==> src/rtl/count_mon_y_if.sv <==
// Calendar bus between the month/year/century counter and its neighbours:
// strobes coming in, calendar context going back out.
interface count_mon_y_if;
  logic       pulse_mon;
  logic       btn_mode;
  logic       btn_inc;
  logic [3:0] cnt_mon;
  logic [6:0] cnt_y;
  logic [6:0] cnt_c;
  logic       leap;
  logic [4:0] dim;
  logic [1:0] set_state;
  logic       pulse_c;

  // Master side: the day counter / button logic driving the strobes
  modport master (
    output pulse_mon, btn_mode, btn_inc,
    input  cnt_mon, cnt_y, cnt_c, leap, dim, set_state, pulse_c
  );

  // Slave side: the month/year/century counter itself
  modport slave (
    input  pulse_mon, btn_mode, btn_inc,
    output cnt_mon, cnt_y, cnt_c, leap, dim, set_state, pulse_c
  );
endinterface

==> src/rtl/count_mon_y.sv <==
// Month / year-in-century / century counter for the century clock.
// Advances on the day counter's month-rollover strobe while running, and
// owns the set-mode FSM that lets the user adjust each field by hand.
module count_mon_y #(
  parameter int RST_MON = 1,
  parameter int RST_Y   = 0,
  parameter int RST_C   = 20,
  parameter int Y_MAX   = 99,
  parameter int C_MAX   = 99
) (
  input  logic         clk,
  input  logic         rst_n,
  count_mon_y_if.slave bus
);

  typedef enum logic [1:0] {
    RUN     = 2'd0,
    SET_MON = 2'd1,
    SET_Y   = 2'd2,
    SET_C   = 2'd3
  } state_t;

  localparam logic [3:0] RST_MON_V = 4'(RST_MON);
  localparam logic [6:0] RST_Y_V   = 7'(RST_Y);
  localparam logic [6:0] RST_C_V   = 7'(RST_C);
  localparam logic [6:0] Y_MAX_V   = 7'(Y_MAX);
  localparam logic [6:0] C_MAX_V   = 7'(C_MAX);

  state_t     state_q, state_d;
  logic [3:0] mon_q, mon_d;
  logic [6:0] y_q, y_d;
  logic [6:0] c_q, c_d;
  logic       pc_q, pc_d;
  logic       inc_ok;

  // A mode press in the same cycle as an increment press swallows the increment
  assign inc_ok = bus.btn_inc && !bus.btn_mode;

  // Set-mode FSM next state: cycles through the fields on each mode press
  always_comb begin
    state_d = state_q;
    if (bus.btn_mode) begin
      case (state_q)
        RUN:     state_d = SET_MON;
        SET_MON: state_d = SET_Y;
        SET_Y:   state_d = SET_C;
        SET_C:   state_d = RUN;
      endcase
    end
  end

  // Counter next values: full carry chain when running, single-field wrap when setting
  always_comb begin
    mon_d = mon_q;
    y_d   = y_q;
    c_d   = c_q;
    pc_d  = 1'b0;
    case (state_q)
      RUN: begin
        if (bus.pulse_mon) begin
          if (mon_q >= 4'd12) begin
            mon_d = 4'd1;
            if (y_q >= Y_MAX_V) begin
              y_d = 7'd0;
              if (c_q >= C_MAX_V) begin
                c_d  = 7'd0;
                pc_d = 1'b1;
              end else begin
                c_d = c_q + 7'd1;
              end
            end else begin
              y_d = y_q + 7'd1;
            end
          end else begin
            mon_d = mon_q + 4'd1;
          end
        end
      end
      SET_MON: begin
        if (inc_ok) mon_d = (mon_q >= 4'd12) ? 4'd1 : mon_q + 4'd1;
      end
      SET_Y: begin
        if (inc_ok) y_d = (y_q >= Y_MAX_V) ? 7'd0 : y_q + 7'd1;
      end
      SET_C: begin
        if (inc_ok) c_d = (c_q >= C_MAX_V) ? 7'd0 : c_q + 7'd1;
      end
    endcase
  end

  // State and counter registers with asynchronous active-low reset
  always_ff @(posedge clk or negedge rst_n) begin
    if (!rst_n) begin
      state_q <= RUN;
      mon_q   <= RST_MON_V;
      y_q     <= RST_Y_V;
      c_q     <= RST_C_V;
      pc_q    <= 1'b0;
    end else begin
      state_q <= state_d;
      mon_q   <= mon_d;
      y_q     <= y_d;
      c_q     <= c_d;
      pc_q    <= pc_d;
    end
  end

  // Gregorian leap rule: divisible by 4, except century years not divisible by 400
  always_comb begin
    bus.leap = (y_q[1:0] == 2'd0) && ((y_q != 7'd0) || (c_q[1:0] == 2'd0));
  end

  // Days in the current month, fed straight from the registered counters
  always_comb begin
    bus.dim = 5'd31;
    case (mon_q)
      4'd4, 4'd6, 4'd9, 4'd11: bus.dim = 5'd30;
      4'd2:                    bus.dim = bus.leap ? 5'd29 : 5'd28;
      default:                 bus.dim = 5'd31;
    endcase
  end

  assign bus.cnt_mon   = mon_q;
  assign bus.cnt_y     = y_q;
  assign bus.cnt_c     = c_q;
  assign bus.set_state = state_q;
  assign bus.pulse_c   = pc_q;

endmodule

==> src/flat_wrapper.sv <==
// flat-port wrapper written by rule: the top's interface ports become plain ports
module count_mon_y_flat 
#(
  parameter int RST_MON = 1,
  parameter int RST_Y   = 0,
  parameter int RST_C   = 20,
  parameter int Y_MAX   = 99,
  parameter int C_MAX   = 99
)
  (clk, rst_n, bus_pulse_mon, bus_btn_mode, bus_btn_inc, bus_cnt_mon, bus_cnt_y, bus_cnt_c, bus_leap, bus_dim, bus_set_state, bus_pulse_c);
  count_mon_y_if bus_i ();
  input  logic clk;
  input  logic rst_n;
  input wire logic [$bits(bus_i.pulse_mon)-1:0] bus_pulse_mon;
  input wire logic [$bits(bus_i.btn_mode)-1:0] bus_btn_mode;
  input wire logic [$bits(bus_i.btn_inc)-1:0] bus_btn_inc;
  output wire logic [$bits(bus_i.cnt_mon)-1:0] bus_cnt_mon;
  output wire logic [$bits(bus_i.cnt_y)-1:0] bus_cnt_y;
  output wire logic [$bits(bus_i.cnt_c)-1:0] bus_cnt_c;
  output wire logic [$bits(bus_i.leap)-1:0] bus_leap;
  output wire logic [$bits(bus_i.dim)-1:0] bus_dim;
  output wire logic [$bits(bus_i.set_state)-1:0] bus_set_state;
  output wire logic [$bits(bus_i.pulse_c)-1:0] bus_pulse_c;
  assign bus_i.pulse_mon = bus_pulse_mon;
  assign bus_i.btn_mode = bus_btn_mode;
  assign bus_i.btn_inc = bus_btn_inc;
  assign bus_cnt_mon = bus_i.cnt_mon;
  assign bus_cnt_y = bus_i.cnt_y;
  assign bus_cnt_c = bus_i.cnt_c;
  assign bus_leap = bus_i.leap;
  assign bus_dim = bus_i.dim;
  assign bus_set_state = bus_i.set_state;
  assign bus_pulse_c = bus_i.pulse_c;
  count_mon_y #(.RST_MON(RST_MON), .RST_Y(RST_Y), .RST_C(RST_C), .Y_MAX(Y_MAX), .C_MAX(C_MAX)) u_core (.clk(clk), .rst_n(rst_n), .bus(bus_i));
endmodule
==> config.mk <==
export PLATFORM = ihp-sg13g2
export DESIGN_NAME = count_mon_y_flat
export DESIGN_NICKNAME = d
export VERILOG_FILES = /design/src/rtl/count_mon_y_if.sv /design/src/rtl/count_mon_y.sv /design/src/flat_wrapper.sv
export SDC_FILE = /design/constraint.sdc
export NUM_CORES = 1
export LEC_CHECK = 0
export BUFFER_PORTS_ARGS = -buffer_cell sg13g2_buf_1
export CORE_ASPECT_RATIO = 1.4
export CORE_MARGIN = 20
export CORE_UTILIZATION = 24
export CTS_BUF_LIST = sg13g2_buf_4 sg13g2_buf_8 sg13g2_buf_16
export DETAILED_ROUTE_END_ITERATION = 7
export PLACE_DENSITY = 0.44
export SKIP_LAST_GASP = 1
export SLEW_MARGIN = 5
export SYNTH_ARGS = -nofsm -noshare
export SYNTH_HDL_FRONTEND = slang
export SYNTH_SLANG_ARGS = --single-unit
export TNS_END_PERCENT = 50
==> constraint.sdc <==
create_clock -name clk -period 2.7 [get_ports clk]
set_input_delay 0.135 -clock clk [delete_from_list [all_inputs] [get_ports clk]]
set_output_delay 0.135 -clock clk [all_outputs]
set_load 0.02 [all_outputs]
==> results.toml, run 1 <==
[detailed_routing]
drt_iter0_drc = 46
via_count = 1080
vias_per_cell = 5.90
antenna_left = 0
first_pass_iters = 4
drt_wl_total_um = 4440
drcViolationCount = 0
wl_per_cell_um = 24.3

[clock_tree]
cts-root-buf = "buf_4"
clk_pin_slew_ns = 0.05
clk_path_buf_depth = 2
numCtsBuffers = 5
worstSkewPairLatency_ns = 0.19
htree_levels = 2
clock_sinks = 21
cts_hold_buf = 0
post-cts-setup-buffers = 0
ctsResizeCount = 0
cts_tree = "built"

[synthesis]
yosysSeqAreaShare_pct = 47.1
synth-compound-area-share_pct = 19.7
synth_seq_cells = 21
yosysTopAreaCell = "dfrbpq_1"
synthMuxAreaShare_pct = 0.831
synth_comb_area_leader = "simple AND/OR/NAND/NOR gates"
synthTopCellsByArea = "dfrbpq_1, o21ai_1, nand2_1"
synth-simple-area-share_pct = 25.6
synth-xor-area-share_pct = 1.33
synth_area_um2 = 2180
synth_top_area_share_pct = 47.1
yosys_warnings = 1
synth.avg_cell_area_um2 = 15.0
yosysUniqueCellTypes = 29
syn_inst = 146

[worst_setup_path]
critPathRequiredTime_ns = 2.57
cp_num_cells = 6
ff2ff_setup_slack_ns = 1.54
worstReg2RegEnd = "u_core.bus.cnt_c[5]$_DFFE_PN0P_"
worstSetupEndpoint = "bus_dim[0]"
crit_type = "register to output pin"
end_kind = "output pin"
cp-start-kind = "register"
critPathMaxFanout = 8
cp_slowest_cell = "dfrbpq_1"
critPathMaxStageDelay_ns = 0.25
cpLargestDelayFamily = "simple AND/OR/NAND/NOR gates"
crit_start = "u_core.bus.cnt_y[4]$_DFFE_PN0P_"
arrival_ns = 1.28
rr_worst_depth = 5
worst-path-buf-inv = 1
cp_cell_sequence = "or3_1, nor4_1, o21ai_1, a21oi_1, a22oi_1, buf_1"
reg2reg_from = "u_core.bus.cnt_y[5]$_DFFE_PN0P_"

[finish]
drive_gt1_share_pct = 5.46
antenna_cells = 0
final_common_cell = "buf_1"
fin_util_pct = 28.1
mostFrequentLayoutCells = "buf_1, o21ai_1, dfrbpq_1"
area_growth_pct = 13.0
nets = 187

[timing]
setup_viol = 0
relSlewSlack_pct = 86.5
fin_skew_ns = 0.00222
whs_ns = 0.120
period_minus_slack_ns = 1.41
tightest_slew_ns = 0.338
timing.fmax_mhz = 707
finalCritPeriodShare_pct = 52.4
rsz0062_at_grt = "false"
slew_violations = 0
fin_setup_tns_ns = 0
drv_fanout = 0
hold_viol = 0

[grt]
grt_max_degree = 9
track_usage_pct = 3.45
grt_pass1_wl_um = 6900
grt-ovfl-total = 0
antenna_found_initial = 0
grt_pass1_vias = 1107

[floorplanning]
ios = 32
die_w_um = 121
dieArea_um2 = 18400
start_util_pct = 24.9
taps = 0
rows = 29
coreArea_um2 = 8790
fp.dieH_um = 153

[pwr]
power_leakage_nw = 399
fin_total_pwr_mw = 1.16
p_per_area_nw_per_um2 = 471
ir_worst_vdd_mv = 1.81

[min_path]
min_delay_path_depth = 2
min_path_type = "input port to register"

[flow_run]
maxCapViolCount = 0

[outcome]
outcome = "finished clean"

[placed_design]
place_hpwl_um = 3470
port-buffer-count = 28
gp_congestion = 0.496
[cells by family after synthesis]
family | Yosys count
and+or+nand+nor | 61
AOI/OAI and AO/OA | 44
DFF | 21
buffers and inverters | 16
xor gates and xnor gates | 2
muxes | 1
other | 1
[layout make-up]
class | instances | area (um2)
flip-flops and latches | 21 | 1030
repair buffers | 32 | 232
clock inverters | 3 | 16.3
multi-input cells | 108 | 1040
clock buffers | 5 | 72.6
inverters | 11 | 59.9
tie cells | 3 | 21.8
fillers | 624 | 6320
[through the flow]
stage | setup WS, ns | cell area, um2 | cells
floorplan | 1.65 | 2200 | 148
global placement | 1.51 | 2380 | 175
detailed placement | 1.49 | 2380 | 175
CTS | 1.27 | 2470 | 183
global route | 1.11 | 2470 | 183
finish | 1.29 | 2470 | 183
[synthesized netlist by cell type]
cell type / instances
buf_1: 4
tiehi: 1
nand4_1: 2
or2_1: 3
inv_1: 11
nand2_1: 13
xnor2_1: 1
nand2_2: 1
buf_8: 1
nor3_2: 2
nand3_1: 4
and3_1: 2
a21oi_2: 1
a21o_1: 4
and2_1: 7
mux2_1: 1
nand2b_2: 1
nor4_1: 1
a22oi_1: 6
nor2_1: 13
a21oi_1: 8
nor3_1: 2
dfrbpq_1: 21
nand2b_1: 3
or3_1: 1
nor2b_1: 2
nand3b_1: 4
xor2_1: 1
o21ai_1: 25
[registers in the layout, indices dropped and copies added, names as in the netlist]
| register | count |
|---|---|
| u_core.bus.cnt_c | 7 |
| u_core.bus.set_state | 2 |
| u_core.bus.pulse_c | 1 |
| u_core.bus.cnt_mon | 4 |
| u_core.bus.cnt_y | 7 |
[report_power, final]
part	internal [mW]	switching, mW	total [mW]
sequential	0.551	0.0856	0.637
combinational	0.136	0.242	0.378
clock	0.0717	0.0756	0.148
[how the worst min path moves through the flow]
stage                                    start                                   to
2_1_floorplan                     bus_btn_mode  u_core.bus.set_state[0]$_DFFE_PN0P_
3_3_place_gp   u_core.bus.cnt_c[6]$_DFFE_PN0P_      u_core.bus.cnt_c[6]$_DFFE_PN0P_
3_5_place_dp   u_core.bus.cnt_c[6]$_DFFE_PN0P_      u_core.bus.cnt_c[6]$_DFFE_PN0P_
4_1_cts                           bus_btn_mode  u_core.bus.set_state[0]$_DFFE_PN0P_
5_1_grt                           bus_btn_mode  u_core.bus.set_state[0]$_DFFE_PN0P_
6_report                          bus_btn_mode  u_core.bus.set_state[0]$_DFFE_PN0P_
[metal layers]
layer | track usage [%] | routed length, um | up-vias
Metal1 | - | - | 585
Metal2 | 8.63 | 2470 | 481
Metal3 | 5.48 | 1900 | 14
Metal4 | 0 | 72 | 0
Metal5 | 0 | 0 | -
[worst reg2reg max path, delay by kind of cell (launching register included)]
| family | cells | stage delay (ns) |
|---|---|---|
| AND/OR/NAND/NOR | 2 | 0.26 |
| AO/OA/AOI/OAI | 2 | 0.45 |
| flip-flops | 1 | 0.25 |
| multiplexers | 1 | 0.09 |
(Power assumes the default switching activity.)
==> run 2, diff against run 1 <==
--- a/config.mk
+++ b/config.mk
@@ -5,13 +5,14 @@
 export SDC_FILE = /design/constraint.sdc
 export NUM_CORES = 1
 export LEC_CHECK = 0
+export ABC_AREA = 1
 export BUFFER_PORTS_ARGS = -buffer_cell sg13g2_buf_1
 export CORE_ASPECT_RATIO = 1.4
 export CORE_MARGIN = 20
 export CORE_UTILIZATION = 24
 export CTS_BUF_LIST = sg13g2_buf_4 sg13g2_buf_8 sg13g2_buf_16
 export DETAILED_ROUTE_END_ITERATION = 7
-export PLACE_DENSITY = 0.44
+export PLACE_DENSITY = 0.45
 export SKIP_LAST_GASP = 1
 export SLEW_MARGIN = 5
 export SYNTH_ARGS = -nofsm -noshare
==> constraint.sdc (replaced) <==
create_clock -name clk -period 1.2 [get_ports clk]
set_input_delay 0.06 -clock clk [delete_from_list [all_inputs] [get_ports clk]]
set_output_delay 0.06 -clock clk [all_outputs]
set_load 0.02 [all_outputs]
==> results.toml, run 2 <==
[detailed_routing]
first_pass_iters = 4
drt_wl_total_um = 4380
metal4_length_um = 27
vias_per_cell = 5.26
wl_metal2_um = 2510
wl_per_cell_um = 21.2
antenna_left = 0
routed-wl-metal3_um = 1840
via_count = 1089
drt_iter0_drc = 29
drcViolationCount = 0

[finish]
nets = 211
register_area_um2 = 1030
fill_cells = 642
drive_gt1_share_pct = 12.1
final_common_cell = "nand2_1"
design_area_um2 = 2540
antenna_cells = 0
area_growth_pct = 16.0
multiInputGateArea_um2 = 982
mostFrequentLayoutCells = "nand2_1, buf_1, inv_1"
fin_cells = 207

[placed_design]
place_area_um2 = 2420
port-buffer-count = 28
placed_cells = 196
gp_congestion = 0.490
place_hpwl_um = 3550

[floorplanning]
ios = 32
dieArea_um2 = 18500
start_util_pct = 24.9
taps = 0
rows = 29
fp.dieH_um = 153
coreArea_um2 = 8790
die_w_um = 121

[outcome]
outcome = "finished clean"

[clock_tree]
cts-root-buf = "buf_4"
numCtsBuffers = 5
clk_pin_slew_ns = 0.04
htree_levels = 2
clock_sinks = 21
cts_tree = "built"
worstSkewPairLatency_ns = 0.19
clk_path_buf_depth = 2

[timing]
timing.fmax_mhz = 929
fin_skew_ns = 0.00155
finalCritPeriodShare_pct = 89.7
drv_fanout = 0
hold_viol = 0
period_minus_slack_ns = 1.08
rsz0062_at_grt = "true"
setup_viol = 0
relSlewSlack_pct = 85.9
tightest_slew_ns = 0.354
slew_violations = 0

[pwr]
p_per_area_nw_per_um2 = 1190
ir_worst_vdd_mv = 7.56
fin_total_pwr_mw = 3.02
power_leakage_nw = 390

[worst_setup_path]
end_kind = "output pin"
critPathRequiredTime_ns = 1.14
crit_type = "register to output pin"
cp-start-kind = "register"
critPathMaxFanout = 3
arrival_ns = 1.02

[grt]
grt_pass1_wl_um = 6840
grt_max_degree = 9
grt-ovfl-total = 0
antenna_found_initial = 0
grt_pass1_vias = 1064
track_usage_pct = 3.43

[synthesis]
yosysUniqueCellTypes = 23
yosys_warnings = 1
yosysTopAreaCell = "dfrbpq_1"
ys_top_cells_by_count = "nand2_1, inv_1, dfrbpq_1, o21ai_1, nor2_1"
synth-main-ff-cell = "dfrbpq_1"
synth_seq_cells = 21
yosysSeqAreaShare_pct = 47.1
synth_top_area_share_pct = 47.1
yosys.cell_count.top_type = "nand2_1"
synth.avg_cell_area_um2 = 13.3
synthTopCellsByArea = "dfrbpq_1, nand2_1, o21ai_1"
syn_inst = 164
synth_area_um2 = 2190

[min_path]
min_path_type = "input port to register"

[flow_run]
maxCapViolCount = 0
-- run 2: cell types whose count changed after synthesis, sizes merged, moves of 6 or more --
cell   before  now
o21ai      25   14
nand2      14   45
nand3       4   10
and2        7    1
inv        11   26
-- run 2: path summary, 6_finish.rpt --
check	start	depth (start not counted)	slack (ns)	to
min in group asynchronous	rst_n	1	0.11	u_core.bus.set_state[1]$_DFFE_PN0P_
max in group asynchronous	rst_n	2	0.78	u_core.bus.cnt_y[1]$_DFFE_PN0P_
worst max register to register	u_core.bus.set_state[0]$_DFFE_PN0P_	7	0.17	u_core.bus.cnt_c[5]$_DFFE_PN0P_
worst min register to register	u_core.bus.cnt_y[1]$_DFFE_PN0P_	2	0.32	u_core.bus.cnt_y[1]$_DFFE_PN0P_
worst min-delay path	bus_btn_mode	2	0.05	u_core.bus.set_state[0]$_DFFE_PN0P_
worst max-delay path	u_core.bus.cnt_c[0]$_DFFE_PN0P_	8	0.12	bus_dim[0]
-- run 2: power breakdown --
| part | switching, mW | internal [mW] | total (mW) |
|---|---|---|---|
| clock network | 0.163 | 0.161 | 0.325 |
| registers | 0.202 | 1.37 | 1.57 |
| logic | 0.730 | 0.398 | 1.13 |
-- run 2: metrics by stage --
step | utilization (%) | setup slack [ns] | hold WS (ns) | TNS [ns]
2_1_floorplan | - | 0.262 | 0.133 | 0
3_3_place_gp | 27.5 | 0.161 | 0.248 | 0
3_5_place_dp | 27.5 | 0.177 | 0.251 | 0
4_1_cts | 28.5 | 0.0393 | 0.0470 | 0
5_1_grt | 28.9 | -0.0342 | 0.0506 | -0.0342
6_report | 28.9 | 0.123 | 0.0532 | 0
-- run 2: cells by family after synthesis --
kind of cell           count (synthesis)  share of synthesized area (%)
AND/OR/NAND/NOR                       86                           32.9
flip-flops                            21                           47.1
buffers and inverters                 29                           7.72
XOR/XNOR                               2                           1.33
other                                  1                          0.332
AO/OA/AOI/OAI                         25                           10.7
-- run 2: cell type report --
| class | instances | share of cell area, % |
|---|---|---|
| Clock buffer | 5 | 2.86 |
| Clock inverter | 3 | 0.644 |
| Inverter | 26 | 5.87 |
| Multi-Input combinational cell | 113 | 38.7 |
| Sequential cell | 21 | 40.7 |
| Tie cell | 3 | 0.858 |
| Timing Repair Buffer | 36 | 10.4 |
-- run 2: critical path: stages (launching register included) --
cell	delay (ns)
dfrbpq_2	0.20
inv_2	0.03
nand2b_1	0.05
nand3_1	0.11
o21ai_1	0.17
nand2_1	0.08
nand2_1	0.04
nand2_1	0.04
buf_2	0.10
-- run 2: repair_timing --
| action | in CTS | in global routing |
|---|---|---|
| gates resized for setup | 0 | 4 |
| hold buffers | 0 | 0 |
| endpoints found under the setup margin | 0 | 1 |
| setup buffers | 0 | 3 |
-- run 2: per-layer routing --
| metal | track usage (%) | vias to the layer above | share of wire, % |
|---|---|---|---|
| Metal5 | 0 | - | 0 |
| Metal4 | 0 | 0 | 0.62 |
| Metal3 | 5.24 | 6 | 42 |
| Metal2 | 8.83 | 470 | 57 |
| Metal1 | - | 613 | - |
